`src/rtl/wave_measure.sv`:
```
// Period and min/max of an 8-bit waveform between rising mid-level crossings; define WAVE_MEAS_HYST_EN for +/-HYST hysteresis.
// Results land one cycle after the closing crossing sample; no backpressure, sample_valid only qualifies data.
module wave_measure #(
   parameter int CNT_WIDTH = 24,
   parameter int MID_LEVEL = 128,
   parameter int HYST      = 8
) (
   input  logic                 clk,
   input  logic                 rst_n,
   input  logic                 sample_valid,
   input  logic [7:0]           sample_data,
   output logic                 meas_valid,
   output logic [CNT_WIDTH-1:0] period,
   output logic [7:0]           max_val,
   output logic [7:0]           min_val,
   output logic                 timeout
);

`ifdef WAVE_MEAS_HYST_EN
   localparam logic [8:0] LO_THR = 9'(MID_LEVEL - HYST);
   localparam logic [8:0] HI_THR = 9'(MID_LEVEL + HYST);
`else
   localparam logic [8:0] LO_THR = 9'(MID_LEVEL);
   localparam logic [8:0] HI_THR = 9'(MID_LEVEL);
`endif

   typedef enum logic [1:0] {ARM, WAIT_RISE, MEASURE} state_t;

   state_t               state;
   logic                 below;
   logic [CNT_WIDTH-1:0] cnt;
   logic [7:0]           run_max;
   logic [7:0]           run_min;

   logic [8:0]           smp;
   logic                 is_lo;
   logic                 is_event;
   logic [CNT_WIDTH-1:0] cnt_inc;
   logic                 cnt_sat;

   assign smp      = {1'b0, sample_data};
   assign is_lo    = sample_valid && (smp < LO_THR);
   assign is_event = sample_valid && below && (smp >= HI_THR);
   assign cnt_inc  = cnt + 1'b1;
   // Saturate one step early so cnt+1 always fits in the period register.
   assign cnt_sat  = (cnt_inc == '1);

   always_ff @(posedge clk) begin
      if (!rst_n) begin
         state      <= ARM;
         below      <= 1'b0;
         cnt        <= '0;
         run_max    <= '0;
         run_min    <= '0;
         meas_valid <= 1'b0;
         timeout    <= 1'b0;
         period     <= '0;
         max_val    <= '0;
         min_val    <= '0;
      end else begin
         meas_valid <= 1'b0;
         timeout    <= 1'b0;

         if (is_event)
            below <= 1'b0;
         else if (is_lo)
            below <= 1'b1;

         case (state)
            ARM: begin
               if (is_lo)
                  state <= WAIT_RISE;
            end
            WAIT_RISE: begin
               if (is_event) begin
                  cnt     <= '0;
                  run_max <= sample_data;
                  run_min <= sample_data;
                  state   <= MEASURE;
               end
            end
            MEASURE: begin
               if (cnt_sat) begin
                  // Timeout wins over a coincident crossing and drops the arm flag.
                  timeout <= 1'b1;
                  below   <= 1'b0;
                  cnt     <= '0;
                  state   <= ARM;
               end else if (is_event) begin
                  period     <= cnt_inc;
                  max_val    <= run_max;
                  min_val    <= run_min;
                  meas_valid <= 1'b1;
                  cnt        <= '0;
                  run_max    <= sample_data;
                  run_min    <= sample_data;
               end else begin
                  cnt <= cnt_inc;
                  if (sample_valid) begin
                     if (sample_data > run_max)
                        run_max <= sample_data;
                     if (sample_data < run_min)
                        run_min <= sample_data;
                  end
               end
            end
            default: state <= ARM;
         endcase
      end
   end

endmodule

```
`config.mk`:
```
export PLATFORM = ihp-sg13g2
export DESIGN_NAME = wave_measure
export DESIGN_NICKNAME = d
export VERILOG_FILES = /design/src/rtl/wave_measure.sv
export SDC_FILE = /design/constraint.sdc
export NUM_CORES = 1
export LEC_CHECK = 0
export ABC_AREA = 1
export BUFFER_PORTS_ARGS = -buffer_cell sg13g2_buf_2
export CAP_MARGIN = 15
export CORE_ASPECT_RATIO = 0.75
export CORE_MARGIN = 20
export CORE_UTILIZATION = 40
export CTS_CLUSTER_DIAMETER = 50
export DETAILED_ROUTE_END_ITERATION = 12
export PLACE_DENSITY = 0.64
export SLEW_MARGIN = 0
export SYNTH_ARGS = -nofsm -noshare
export SYNTH_HDL_FRONTEND = slang
export SYNTH_SLANG_ARGS = --single-unit
```
`constraint.sdc`:
```
create_clock -name clk -period 6.1 [get_ports clk]
set_clock_uncertainty 0.1 [all_clocks]
set_input_delay 0.61 -clock clk [delete_from_list [all_inputs] [get_ports clk]]
set_output_delay 0.61 -clock clk [all_outputs]
set_load 0.01 [all_outputs]
```
* Word level (Yosys, flattened, before mapping)
Index checks and enable logic that the tools add are counted.
Operators by class: add/subtract/negate cells 1, magnitude comparators 4, equality and inequality tests 10, muxes and demuxes 25, bitwise operators 3, reduce and logical (&&, ||, !) cells 12
Operators by type and width (number):
- 24-bit 2-to-1 mux | 3
- 8-bit 2-to-1 mux | 9
- 24-bit case mux with 2 select lines | 1
- 8-bit case mux with 2 select lines | 2
- 24-bit by 1-bit adder with 24-bit output, second input constant | 1
- 24-bit == test, second input constant | 1
- 5-bit AND reduction | 2
- 3-bit inequality test, second input constant | 3
- 8-bit greater-or-equal comparator, second input constant | 1
- 8-bit greater-than comparator | 1
- 8-bit < comparator | 1
- 8-bit < comparator, second input constant | 1
- 2-bit inequality test, second input constant | 4
- 1-bit 2-to-1 mux | 6
- 2-bit 2-to-1 mux | 3
- 2-bit case mux with 3 select lines | 1
- 3-bit AND reduction | 2
- 2-bit AND reduction | 2
- 1-bit logical AND | 3
- 1-bit inverter | 3
- 3-bit OR reduction | 1
- 2-bit by 1-bit == test with 1-bit output, second input constant | 1
- 2-bit == test, second input constant | 1
- 2-bit logical NOT | 1
- 2-bit nonzero test | 1
Storage, ports and cells: bits in registers 85, input port bits 11, output and inout port bits 42, logic and storage cells 65

* Longest topological paths before layout
Gate-level depths: netlist (run 1).
depth in word-level cells 6, mapped depth 20, gate-level depth less buffers 17

* Least setup slack after synthesis (run 1)
No wires, ideal clock.
path type register to register, from register cnt[1], to register run_max[1], library setup time 0.118 ns, data arrival time 1.998 ns, data required time 5.882 ns, setup slack 3.884 ns, cell stages (with the launch flop) 18, path buffers 3, clock period less this slack 2.216 ns, cells stage by stage dfrbpq_1 nand2_2 nor2_2 nand4_1 buf_4 nor3_2 nand4_1 nor3_2 nand4_1 nor2_2 a21oi_2 nor2_2 nand3_1 buf_8 nand3_1 buf_8 nand2b_2 nor2b_2
Between the ends: cells in the longest elaborated chain, start to end 4
RTL lines:
- start, declared | RTL line 31 | logic [CNT_WIDTH-1:0] cnt;
- start signal, assigned | RTL line 98 | cnt <= cnt_inc;
- 24-bit by 1-bit adder with 24-bit output | RTL line 44 | assign cnt_inc = cnt + 1'b1;
- 24-bit == test | RTL line 46 | assign cnt_sat = (cnt_inc == '1);
- 2-bit inequality test (no line)
- 5-bit AND reduction (no line)
- end signal, assigned | RTL line 77 | run_max <= sample_data;
- end signal, assigned | RTL line 95 | run_max <= sample_data;
- end signal, assigned | RTL line 101 | run_max <= sample_data;
- end, declared | RTL line 32 | logic [7:0] run_max;
No other way between the ends. A chain may end at the register's enable or synchronous reset.

* Worst setup path after layout (run 1)
from register cnt[0], to register cnt[16]
Between the ends: cells in the longest elaborated chain, start to end 4, elaborated cells on any way between the ends 5, those cells by class add/sub: 1; eq/ne: 1; mux: 3
RTL lines:
- 24-bit by 1-bit adder with 24-bit output * | RTL line 44
- 24-bit == test or 24-bit 2-to-1 mux (tied branches) | RTL line 46, 89
- 24-bit 2-to-1 mux * | RTL line 83 | if (cnt_sat) begin
- 24-bit case mux with 2 select lines * | RTL line 69 | case (state)
Every way passes the cells marked *; elsewhere a longest branch is shown, timed or not.

==> results_dict.tcl, run 1 <==
set metrics [dict create \
    status "finished with violations" \
    violations "max-fanout violations" \
    synth-xor-area-share 0.0271 \
    fin_area_um2 10300 \
    dr_wl_metal3_um 7700 \
    reg2reg_slack_ns 2.98 \
    pin_count 53 \
    hold_start "state[1]" \
    routed.top_layer "Metal4" \
    cp_slowest_cell "nand4_1" \
    drc 0 \
    num_rows 32 \
    critical_path.endpoint_type "flip-flop" \
    insertion_delay_ns 0.30 \
    dieHeight_um 167 \
    area_growth_pct 20.6 \
    p_seq_frac 0.555 \
    grt_pass1_wl_um 25500 \
    cap_violations 0 \
    postSynthAreaPerCell_um2 15.9 \
    leakagePower_nw 675 \
    synth_comb_area_leader "simple AND/OR/NAND/NOR gates" \
    synthMuxAreaShare 0 \
    dieArea_um2 34900 \
    cp_top_family "simple AND/OR/NAND/NOR gates" \
    vias_per_cell 5.27 \
    min_path_cells 1 \
    synthTopCellsByCount "nor2_1, dfrbpq_1, nand2_1" \
    root_buffer "buf_8" \
    diodes 0 \
    clkPwrFrac 0.423 \
    yosysWarnings 1 \
    timing.fmax_mhz 321 \
    place_ws_ns 3.05 \
    cts_buffers 17 \
    firstDrtPassIters 4 \
    wl_per_cell_um 21.9 \
    hold_class "reg2reg" \
    placed_area_um2 9530 \
    cts_tree "done" \
    cts.clk_slew.worst_paths_ns 0.03 \
    synth_top_area_share 0.486 \
    p_comb_frac 0.022 \
    critical_path_required_ns 6.16 \
    switchingPower_uw 204 \
    total_power_mw 1.37 \
    synth.distinct_cells 30 \
    dieWidth_um 209 \
    taps 0 \
    start_kind "flip-flop" \
    drv_fanout 1 \
    routed_wl_um 15500 \
    core_area_um2 20400 \
    path_max_fanout 8 \
    fin_hold_ws_ns 0.188 \
    cp_cell_sequence "nand2_2, nor2_2, nand4_1, nor3_2, nand4_1, nor3_2, nand4_1, nor2_2, nand2_2, nand2_2, nor2b_2, nand2_2, nand2_2, nor2_2, buf_1, buf_1, buf_1, nand2_2, a21oi_2" \
    gr-total-overflow 0 \
    min_period_ns 3.12 \
    worstSetupPathType "reg2reg" \
    wl_metal4_um 160 \
    ys_seq_area_frac 0.486 \
    synthesis.area_um2 8570 \
    critPathArrivalTime_ns 3.18 \
    r2r_start "cnt[0]" \
    slew_violations 0 \
    portBuffers 52 \
    post-cts-setup-buffer-count 0 \
    initial_core_util 0.420 \
    layout.cells.non_filler 709 \
    yosys.area.top_type "dfrbpq_1" \
    hpwl_um 12500 \
    fin_util 0.507 \
    synth-compound-area-share 0.0696 \
    postRouteAntennaNets 0 \
    synth-simple-area-share 0.344 \
    syn_inst 540 \
    relSlewSlack 0.808 \
    worst_pin_slew_ns 0.482 \
    swShare 0.149 \
    cts_hold_buf 0 \
    drive_gt1_frac 0.241 \
    gp_congestion 0.507 \
    post-route-period-util 0.511 \
    reg2reg_to "cnt[16]" \
    crit_buf_inv 3 \
    power_per_cell_area_nw_per_um2 132 \
    grt_pass1_vias 4178 \
    h-tree-depth 4 \
    fin_ws_ns 2.98 \
    cts.repair.resized 0 \
    min_to "state[0]" \
    clock-sinks 85 \
    grt_antenna_before_repair 0 \
    drt_first_iter_violations 135 \
    ys_ff_latch 85 \
    grt_usage 0.0625 \
    finalNetCount 711 \
    path_depth 19 \
    vias 3734 \
    finalSetupViolCount 0 \
    max_stage_delay_ns 0.29 \
    final_hold_viol_count 0 \
    yosys-top-cells-area "dfrbpq_1, nor2_1, nor3_2" \
    critPathMostFrequentCell "nand2_2" \
    placed_cells 681 \
    metal2Wirelength_um 7670 \
    worstRegToRegCells 19 \
    irDropWorstVdd_mv 2.59 \
    synth_most_common_cell "nor2_1" \
    clock_path_buffers 2 \
    rsz0062_at_grt "no" \
    p_int_mw 1.16 \
    grt_max_degree 17 \
    ys.flop_type "dfrbpq_1" \
    tns_ns 0 \
]
[cell families after synthesis]
| group | Yosys count |
|---|---|
| other | 1 |
| XOR/XNOR | 16 |
| flip-flops | 85 |
| AO/OA/AOI/OAI | 51 |
| AND/OR/NAND/NOR | 313 |
| buffers and inverters | 74 |
[metal layers]
metal   global-route usage  vias to the layer above
Metal3               0.112                       31
Metal2               0.141                     1645
Metal5                   0                        -
Metal1                   -                     2058
Metal4                   0                        0
[placed cells by master, fill, tap and decap left out, drive strengths merged, types with 4 or more instances in the layout]
cell type and count:
nand2b 8, a22oi 8, nor3 46, nand4 21
dfrbpq 85, buf 105, tiehi 85, inv 54
nand3 9, nand2 98, xor2 4, xnor2 12
a21oi 30, o21ai 11, nor2 98, nor2b 28
[worst max-delay path by stage]
stage / from / to / slack [ns]
global placement: cnt[1] / run_min[4] / 3.28
detailed placement: cnt[1] / cnt[16] / 3.05
finish: cnt[0] / cnt[16] / 2.98
CTS: cnt[1] / cnt[14] / 2.98
floorplan: cnt[1] / run_max[1] / 3.88
global route: cnt[0] / cnt[16] / 2.67
[state kept, by name, summed over array words and instances (netlist names)]
register	cells
state	2
meas_valid	1
period	24
run_min	8
min_val	8
below	1
run_max	8
max_val	8
cnt	24
timeout	1
[power groups by stage]
stage / logic (mW) / registers (mW) / clock network [mW]
3_5_place_dp: 0.0289 / 0.766 / 0
2_1_floorplan: 0.0209 / 0.765 / 0
4_1_cts: 0.0290 / 0.759 / 0.591
5_1_grt: 0.0340 / 0.758 / 0.611
6_report: 0.0299 / 0.759 / 0.578
3_3_place_gp: 0.0286 / 0.766 / 0
[area by class of cell]
| cell class | count | area (um2) |
|---|---|---|
| fill | 1208 | 10000 |
| clock inverter | 11 | 59.9 |
| timing repair buffer | 88 | 733 |
| multi-input combinational | 380 | 3780 |
| inverter | 43 | 240 |
| tie | 85 | 617 |
| sequential | 85 | 4160 |
| clock buffer | 17 | 749 |
(Power assumes the default switching activity.)
==> run 2: changes to the inputs <==
PLACE_DENSITY = 0.66   (was 0.64)
clock period = 2.55 ns   (was 6.1 ns; I/O delays follow)
==> results_dict.tcl, run 2 (same netlist as run 1, synthesis figures left out) <==
set metrics [dict create \
    vias 3914 \
    fin_ws_ns 0.157 \
    dieWidth_um 209 \
    violations "max-fanout violations" \
    cap_violations 0 \
    hpwl_um 12400 \
    clock_path_buffers 2 \
    cts_buffers 17 \
    routed_wl_um 15800 \
    use_metal4 0 \
    grt_usage 0.0619 \
    drv_fanout 1 \
    h-tree-depth 4 \
    rsz0062_at_grt "yes" \
    grt_pass1_wl_um 25200 \
    finalSetupViolCount 0 \
    drive_gt1_frac 0.297 \
    worstRegToRegCells 17 \
    cp_top_family "simple AND/OR/NAND/NOR gates" \
    area_growth_pct 27.8 \
    critical_path.endpoint_type "flip-flop" \
    critPathArrivalTime_ns 2.46 \
    dr_wl_metal3_um 7770 \
    pin_count 53 \
    largestRegisters "cnt (24), period (24)" \
    min_period_ns 2.39 \
    dieHeight_um 167 \
    firstDrtPassIters 4 \
    path_max_fanout 8 \
    grt_antenna_before_repair 0 \
    diodes 0 \
    cp_slowest_cell "nand3_1" \
    wl_per_cell_um 21.3 \
    place_ws_ns 0.122 \
    status "finished with violations" \
    num_rows 32 \
    path_depth 17 \
    power_per_cell_area_nw_per_um2 299 \
    drt_first_iter_violations 177 \
    grt_util_metal3 0.112 \
    final_hold_viol_count 0 \
    cts.clk_slew.worst_paths_ns 0.03 \
    grt_max_degree 17 \
    fin_area_um2 10900 \
    core_area_um2 20400 \
    timing.fmax_mhz 418 \
    cp_cell_sequence "nand2_2, nor2_2, nand4_1, nor3_2, nand4_1, nor3_2, nand4_1, nor2_2, nand2_2, nand2_2, nor2b_2, nand2_2, nand3_1, buf_2, buf_8, nor2b_1, nor3_2" \
    gr-total-overflow 0 \
    leakagePower_nw 652 \
    min_path_cells 3 \
    slew_violations 0 \
    relSlewSlack 0.878 \
    insertion_delay_ns 0.29 \
    start_kind "flip-flop" \
    cts_tree "done" \
    postRouteAntennaNets 0 \
    crit_buf_inv 2 \
    dieArea_um2 34900 \
    gp_congestion 0.498 \
    hold_class "in2reg" \
    grt_pass1_vias 4160 \
    metal2Wirelength_um 7730 \
    irDropWorstVdd_mv 13.0 \
    max_stage_delay_ns 0.21 \
    critPathMostFrequentCell "nand2_2" \
    post-route-period-util 0.938 \
    placed_area_um2 9680 \
    top_usage_layer "Metal2" \
    vias_per_cell 5.27 \
    finalNetCount 745 \
    wl_metal4_um 339 \
    root_buffer "buf_8" \
    portBuffers 52 \
    tns_ns 0 \
    final_common_cell "tiehi" \
    layout_common_cells "tiehi, dfrbpq_1, nor2_1" \
    clock-sinks 85 \
    critical_path_required_ns 2.62 \
    taps 0 \
    use_metal2 0.139 \
    initial_core_util 0.420 \
    drc 0 \
    worstSetupPathType "reg2reg" \
    worst_pin_slew_ns 0.305 \
]
-- run 2: power by group --
part           total, mW  internal [mW]  switching (mW)
clock               1.38          0.951           0.428
combinational     0.0733         0.0200          0.0532
sequential          1.82           1.81         0.00285
-- run 2: worst min-delay path, stage by stage --
cell and delay, ns:
buf_2 0.09, nand2_1 0.05, nor2b_1 0.03
-- run 2: cell type report --
| cell class | count | area (um2) |
|---|---|---|
| clock buffer | 17 | 749 |
| inverter | 43 | 240 |
| fill | 1160 | 9430 |
| sequential | 85 | 4170 |
| clock inverter | 11 | 59.9 |
| timing repair buffer | 122 | 1230 |
| tie | 85 | 617 |
| multi-input combinational | 380 | 3880 |
-- run 2: timing repair --
action | in CTS | in global routing
hold buffers | 0 | 0
gates resized for setup | 0 | 50
setup buffers | 0 | 22
endpoints found under the setup margin | 0 | 69
-- run 2: path summary, 6_finish.rpt --
check                     to     start  slack [ns]
setup / recovery  period[12]    cnt[3]        0.16
hold / removal    run_min[7]     rst_n        0.07
setup reg to reg  period[12]    cnt[3]        0.16
hold reg to reg     state[0]  state[1]        0.16
-- run 2: stage by stage --
stage | util | hold slack [ns] | instances | power, mW
global placement | 0.475 | 0.150 | 693 | 1.90
global route | 0.537 | 0.0710 | 743 | 3.36
finish | 0.537 | 0.0709 | 743 | 3.27
CTS | 0.515 | 0.0552 | 721 | 3.30
detailed placement | 0.475 | 0.155 | 693 | 1.90
floorplan | - | 0.139 | 624 | 1.88
-- run 2: layer usage --
layer	up-vias	part of all wire
Metal4	0	0.021
Metal3	61	0.49
Metal5	-	0
Metal1	2129	-
Metal2	1724	0.49
==> run 3: changes to the inputs <==
CELL_PAD_IN_SITES_DETAIL_PLACEMENT = 0   (was default)
CELL_PAD_IN_SITES_GLOBAL_PLACEMENT = 1   (was default)
GPL_TIMING_DRIVEN = 1   (was default)
PLACE_DENSITY = 0.79   (was 0.66)
TNS_END_PERCENT = 5   (was default)
==> results_dict.tcl, run 3 (same netlist as run 1, synthesis figures left out) <==
set metrics [dict create \
    reg2reg_to "period[19]" \
    min_to "run_min[6]" \
    worstRegToRegCells 18 \
    grt_usage 0.0623 \
    fin_util 0.529 \
    path_max_fanout 8 \
    largestRegisters "cnt (24), period (24)" \
    cts_tree "done" \
    vias_per_cell 5.24 \
    hold_start "rst_n" \
    min_period_ns 2.46 \
    grt_max_degree 17 \
    gr-total-overflow 0 \
    initial_core_util 0.420 \
    p_comb_frac 0.022 \
    top_usage_layer "Metal2" \
    root_buffer "buf_8" \
    area_growth_pct 25.8 \
    final_hold_viol_count 0 \
    final_common_cell "nor2_1" \
    cts.clk_slew.worst_paths_ns 0.03 \
    total_power_mw 3.28 \
    use_metal4 0 \
    min_path_cells 3 \
    rsz0062_at_grt "yes" \
    core_area_um2 20400 \
    leakagePower_nw 657 \
    dieWidth_um 209 \
    taps 0 \
    layout_common_cells "nor2_1, tiehi, dfrbpq_1" \
    finalNetCount 738 \
    dieArea_um2 34900 \
    clock_path_buffers 2 \
    clock-sinks 85 \
    irDropWorstVdd_mv 8.52 \
    r2r_start "cnt[0]" \
    p_int_mw 2.78 \
    reg2reg_slack_ns 0.09 \
    routed_wl_um 16100 \
    placed_cells 696 \
    postRouteAntennaNets 0 \
    num_rows 32 \
    cap_violations 0 \
    grt_pass1_wl_um 25300 \
    critPathArrivalTime_ns 2.52 \
    post-route-period-util 0.963 \
    portBuffers 52 \
    worst_pin_slew_ns 0.359 \
    finalSetupViolCount 0 \
    critical_path.endpoint_type "flip-flop" \
    switchingPower_uw 499 \
    drv_fanout 1 \
    cts_buffers 17 \
    dieHeight_um 167 \
    vias 3853 \
    violations "max-fanout violations" \
    gp_congestion 0.501 \
    hold_class "in2reg" \
    drc 0 \
    grt_antenna_before_repair 0 \
    clkPwrFrac 0.425 \
    slew_violations 0 \
    drive_gt1_frac 0.276 \
    use_metal2 0.142 \
    wl_per_cell_um 21.8 \
    pin_count 53 \
    start_kind "flip-flop" \
    grt_pass1_vias 4087 \
    fillCellCount 1177 \
    insertion_delay_ns 0.30 \
    diodes 0 \
    relSlewSlack 0.857 \
    critical_path_required_ns 2.61 \
    firstDrtPassIters 4 \
    p_seq_frac 0.553 \
    timing.fmax_mhz 407 \
    grt_util_metal3 0.111 \
    hpwl_um 12600 \
    swShare 0.152 \
    worstSetupPathType "reg2reg" \
    power_per_cell_area_nw_per_um2 304 \
    status "finished with violations" \
    drt_first_iter_violations 162 \
    h-tree-depth 4 \
    layout.cells.non_filler 736 \
]
==> run 3: what timing repair did <==
action	4_1_cts	5_1_grt
endpoints found under the hold margin	0	0
setup buffers	0	12
gates resized for setup	1	33
endpoints found under the setup margin	1	70
hold buffers	0	0
pin swaps	0	9
==> run 3: critical path, stage by stage (launching register included) <==
cell and delay (ns):
dfrbpq_2 0.21, nand2_2 0.08, nor2_2 0.07, nand4_1 0.16, nor3_2 0.17, nand4_1 0.21, nor3_2 0.14, nand4_1 0.17
buf_1 0.11, nand2_1 0.04, nand2_2 0.07, nor2b_2 0.06, nor2b_2 0.12, nand2_2 0.07, nand3_1 0.09, buf_4 0.15
buf_1 0.12, nor2_1 0.05, nor3_1 0.11
==> run 3: per-layer routing <==
layer | wire length [um] | vias to the layer above
Metal5 | 0 | -
Metal1 | - | 2112
Metal2 | 8080 | 1708
Metal4 | 132 | 0
Metal3 | 7860 | 33
==> run 3: worst max path at each step <==
stage	slack [ns]	cells past startpoint	to	from
2_1_floorplan	0.33	17	run_max[1]	cnt[1]
3_3_place_gp	0.11	19	max_val[3]	cnt[1]
3_5_place_dp	0.04	19	min_val[1]	cnt[1]
4_1_cts	0.02	19	min_val[6]	cnt[1]
5_1_grt	-0.06	18	period[19]	cnt[0]
6_report	0.09	18	period[19]	cnt[0]
==> run 3: layout make-up <==
class | count | area (um2) | area share
sequential | 85 | 4170 | 0.387
multi-input combinational | 380 | 3830 | 0.355
timing repair buffer | 115 | 1110 | 0.103
clock buffer | 17 | 749 | 0.0695
tie | 85 | 617 | 0.0572
inverter | 43 | 247 | 0.0229
clock inverter | 11 | 59.9 | 0.00555
==> run 3: power by group through the flow <==
stage	combinational [mW]	clock, mW	sequential, mW
floorplan	0.0498	0	1.83
global placement	0.0699	0	1.83
detailed placement	0.0709	0	1.83
CTS	0.0709	1.42	1.81
global route	0.0833	1.48	1.81
finish	0.0737	1.39	1.81
==> run 3: metrics by stage <==
| stage | TNS [ns] | hold WS (ns) | area [um2] | setup slack [ns] |
|---|---|---|---|---|
| after floorplan | 0 | 0.139 | 9180 | 0.334 |
| after global routing | -1.11 | 0.0391 | 10800 | -0.0605 |
| after global placement | 0 | 0.164 | 9710 | 0.107 |
| after detailed placement | 0 | 0.152 | 9710 | 0.0372 |
| final | 0 | 0.0632 | 10800 | 0.0935 |
| after CTS | 0 | 0.0527 | 10500 | 0.0170 |
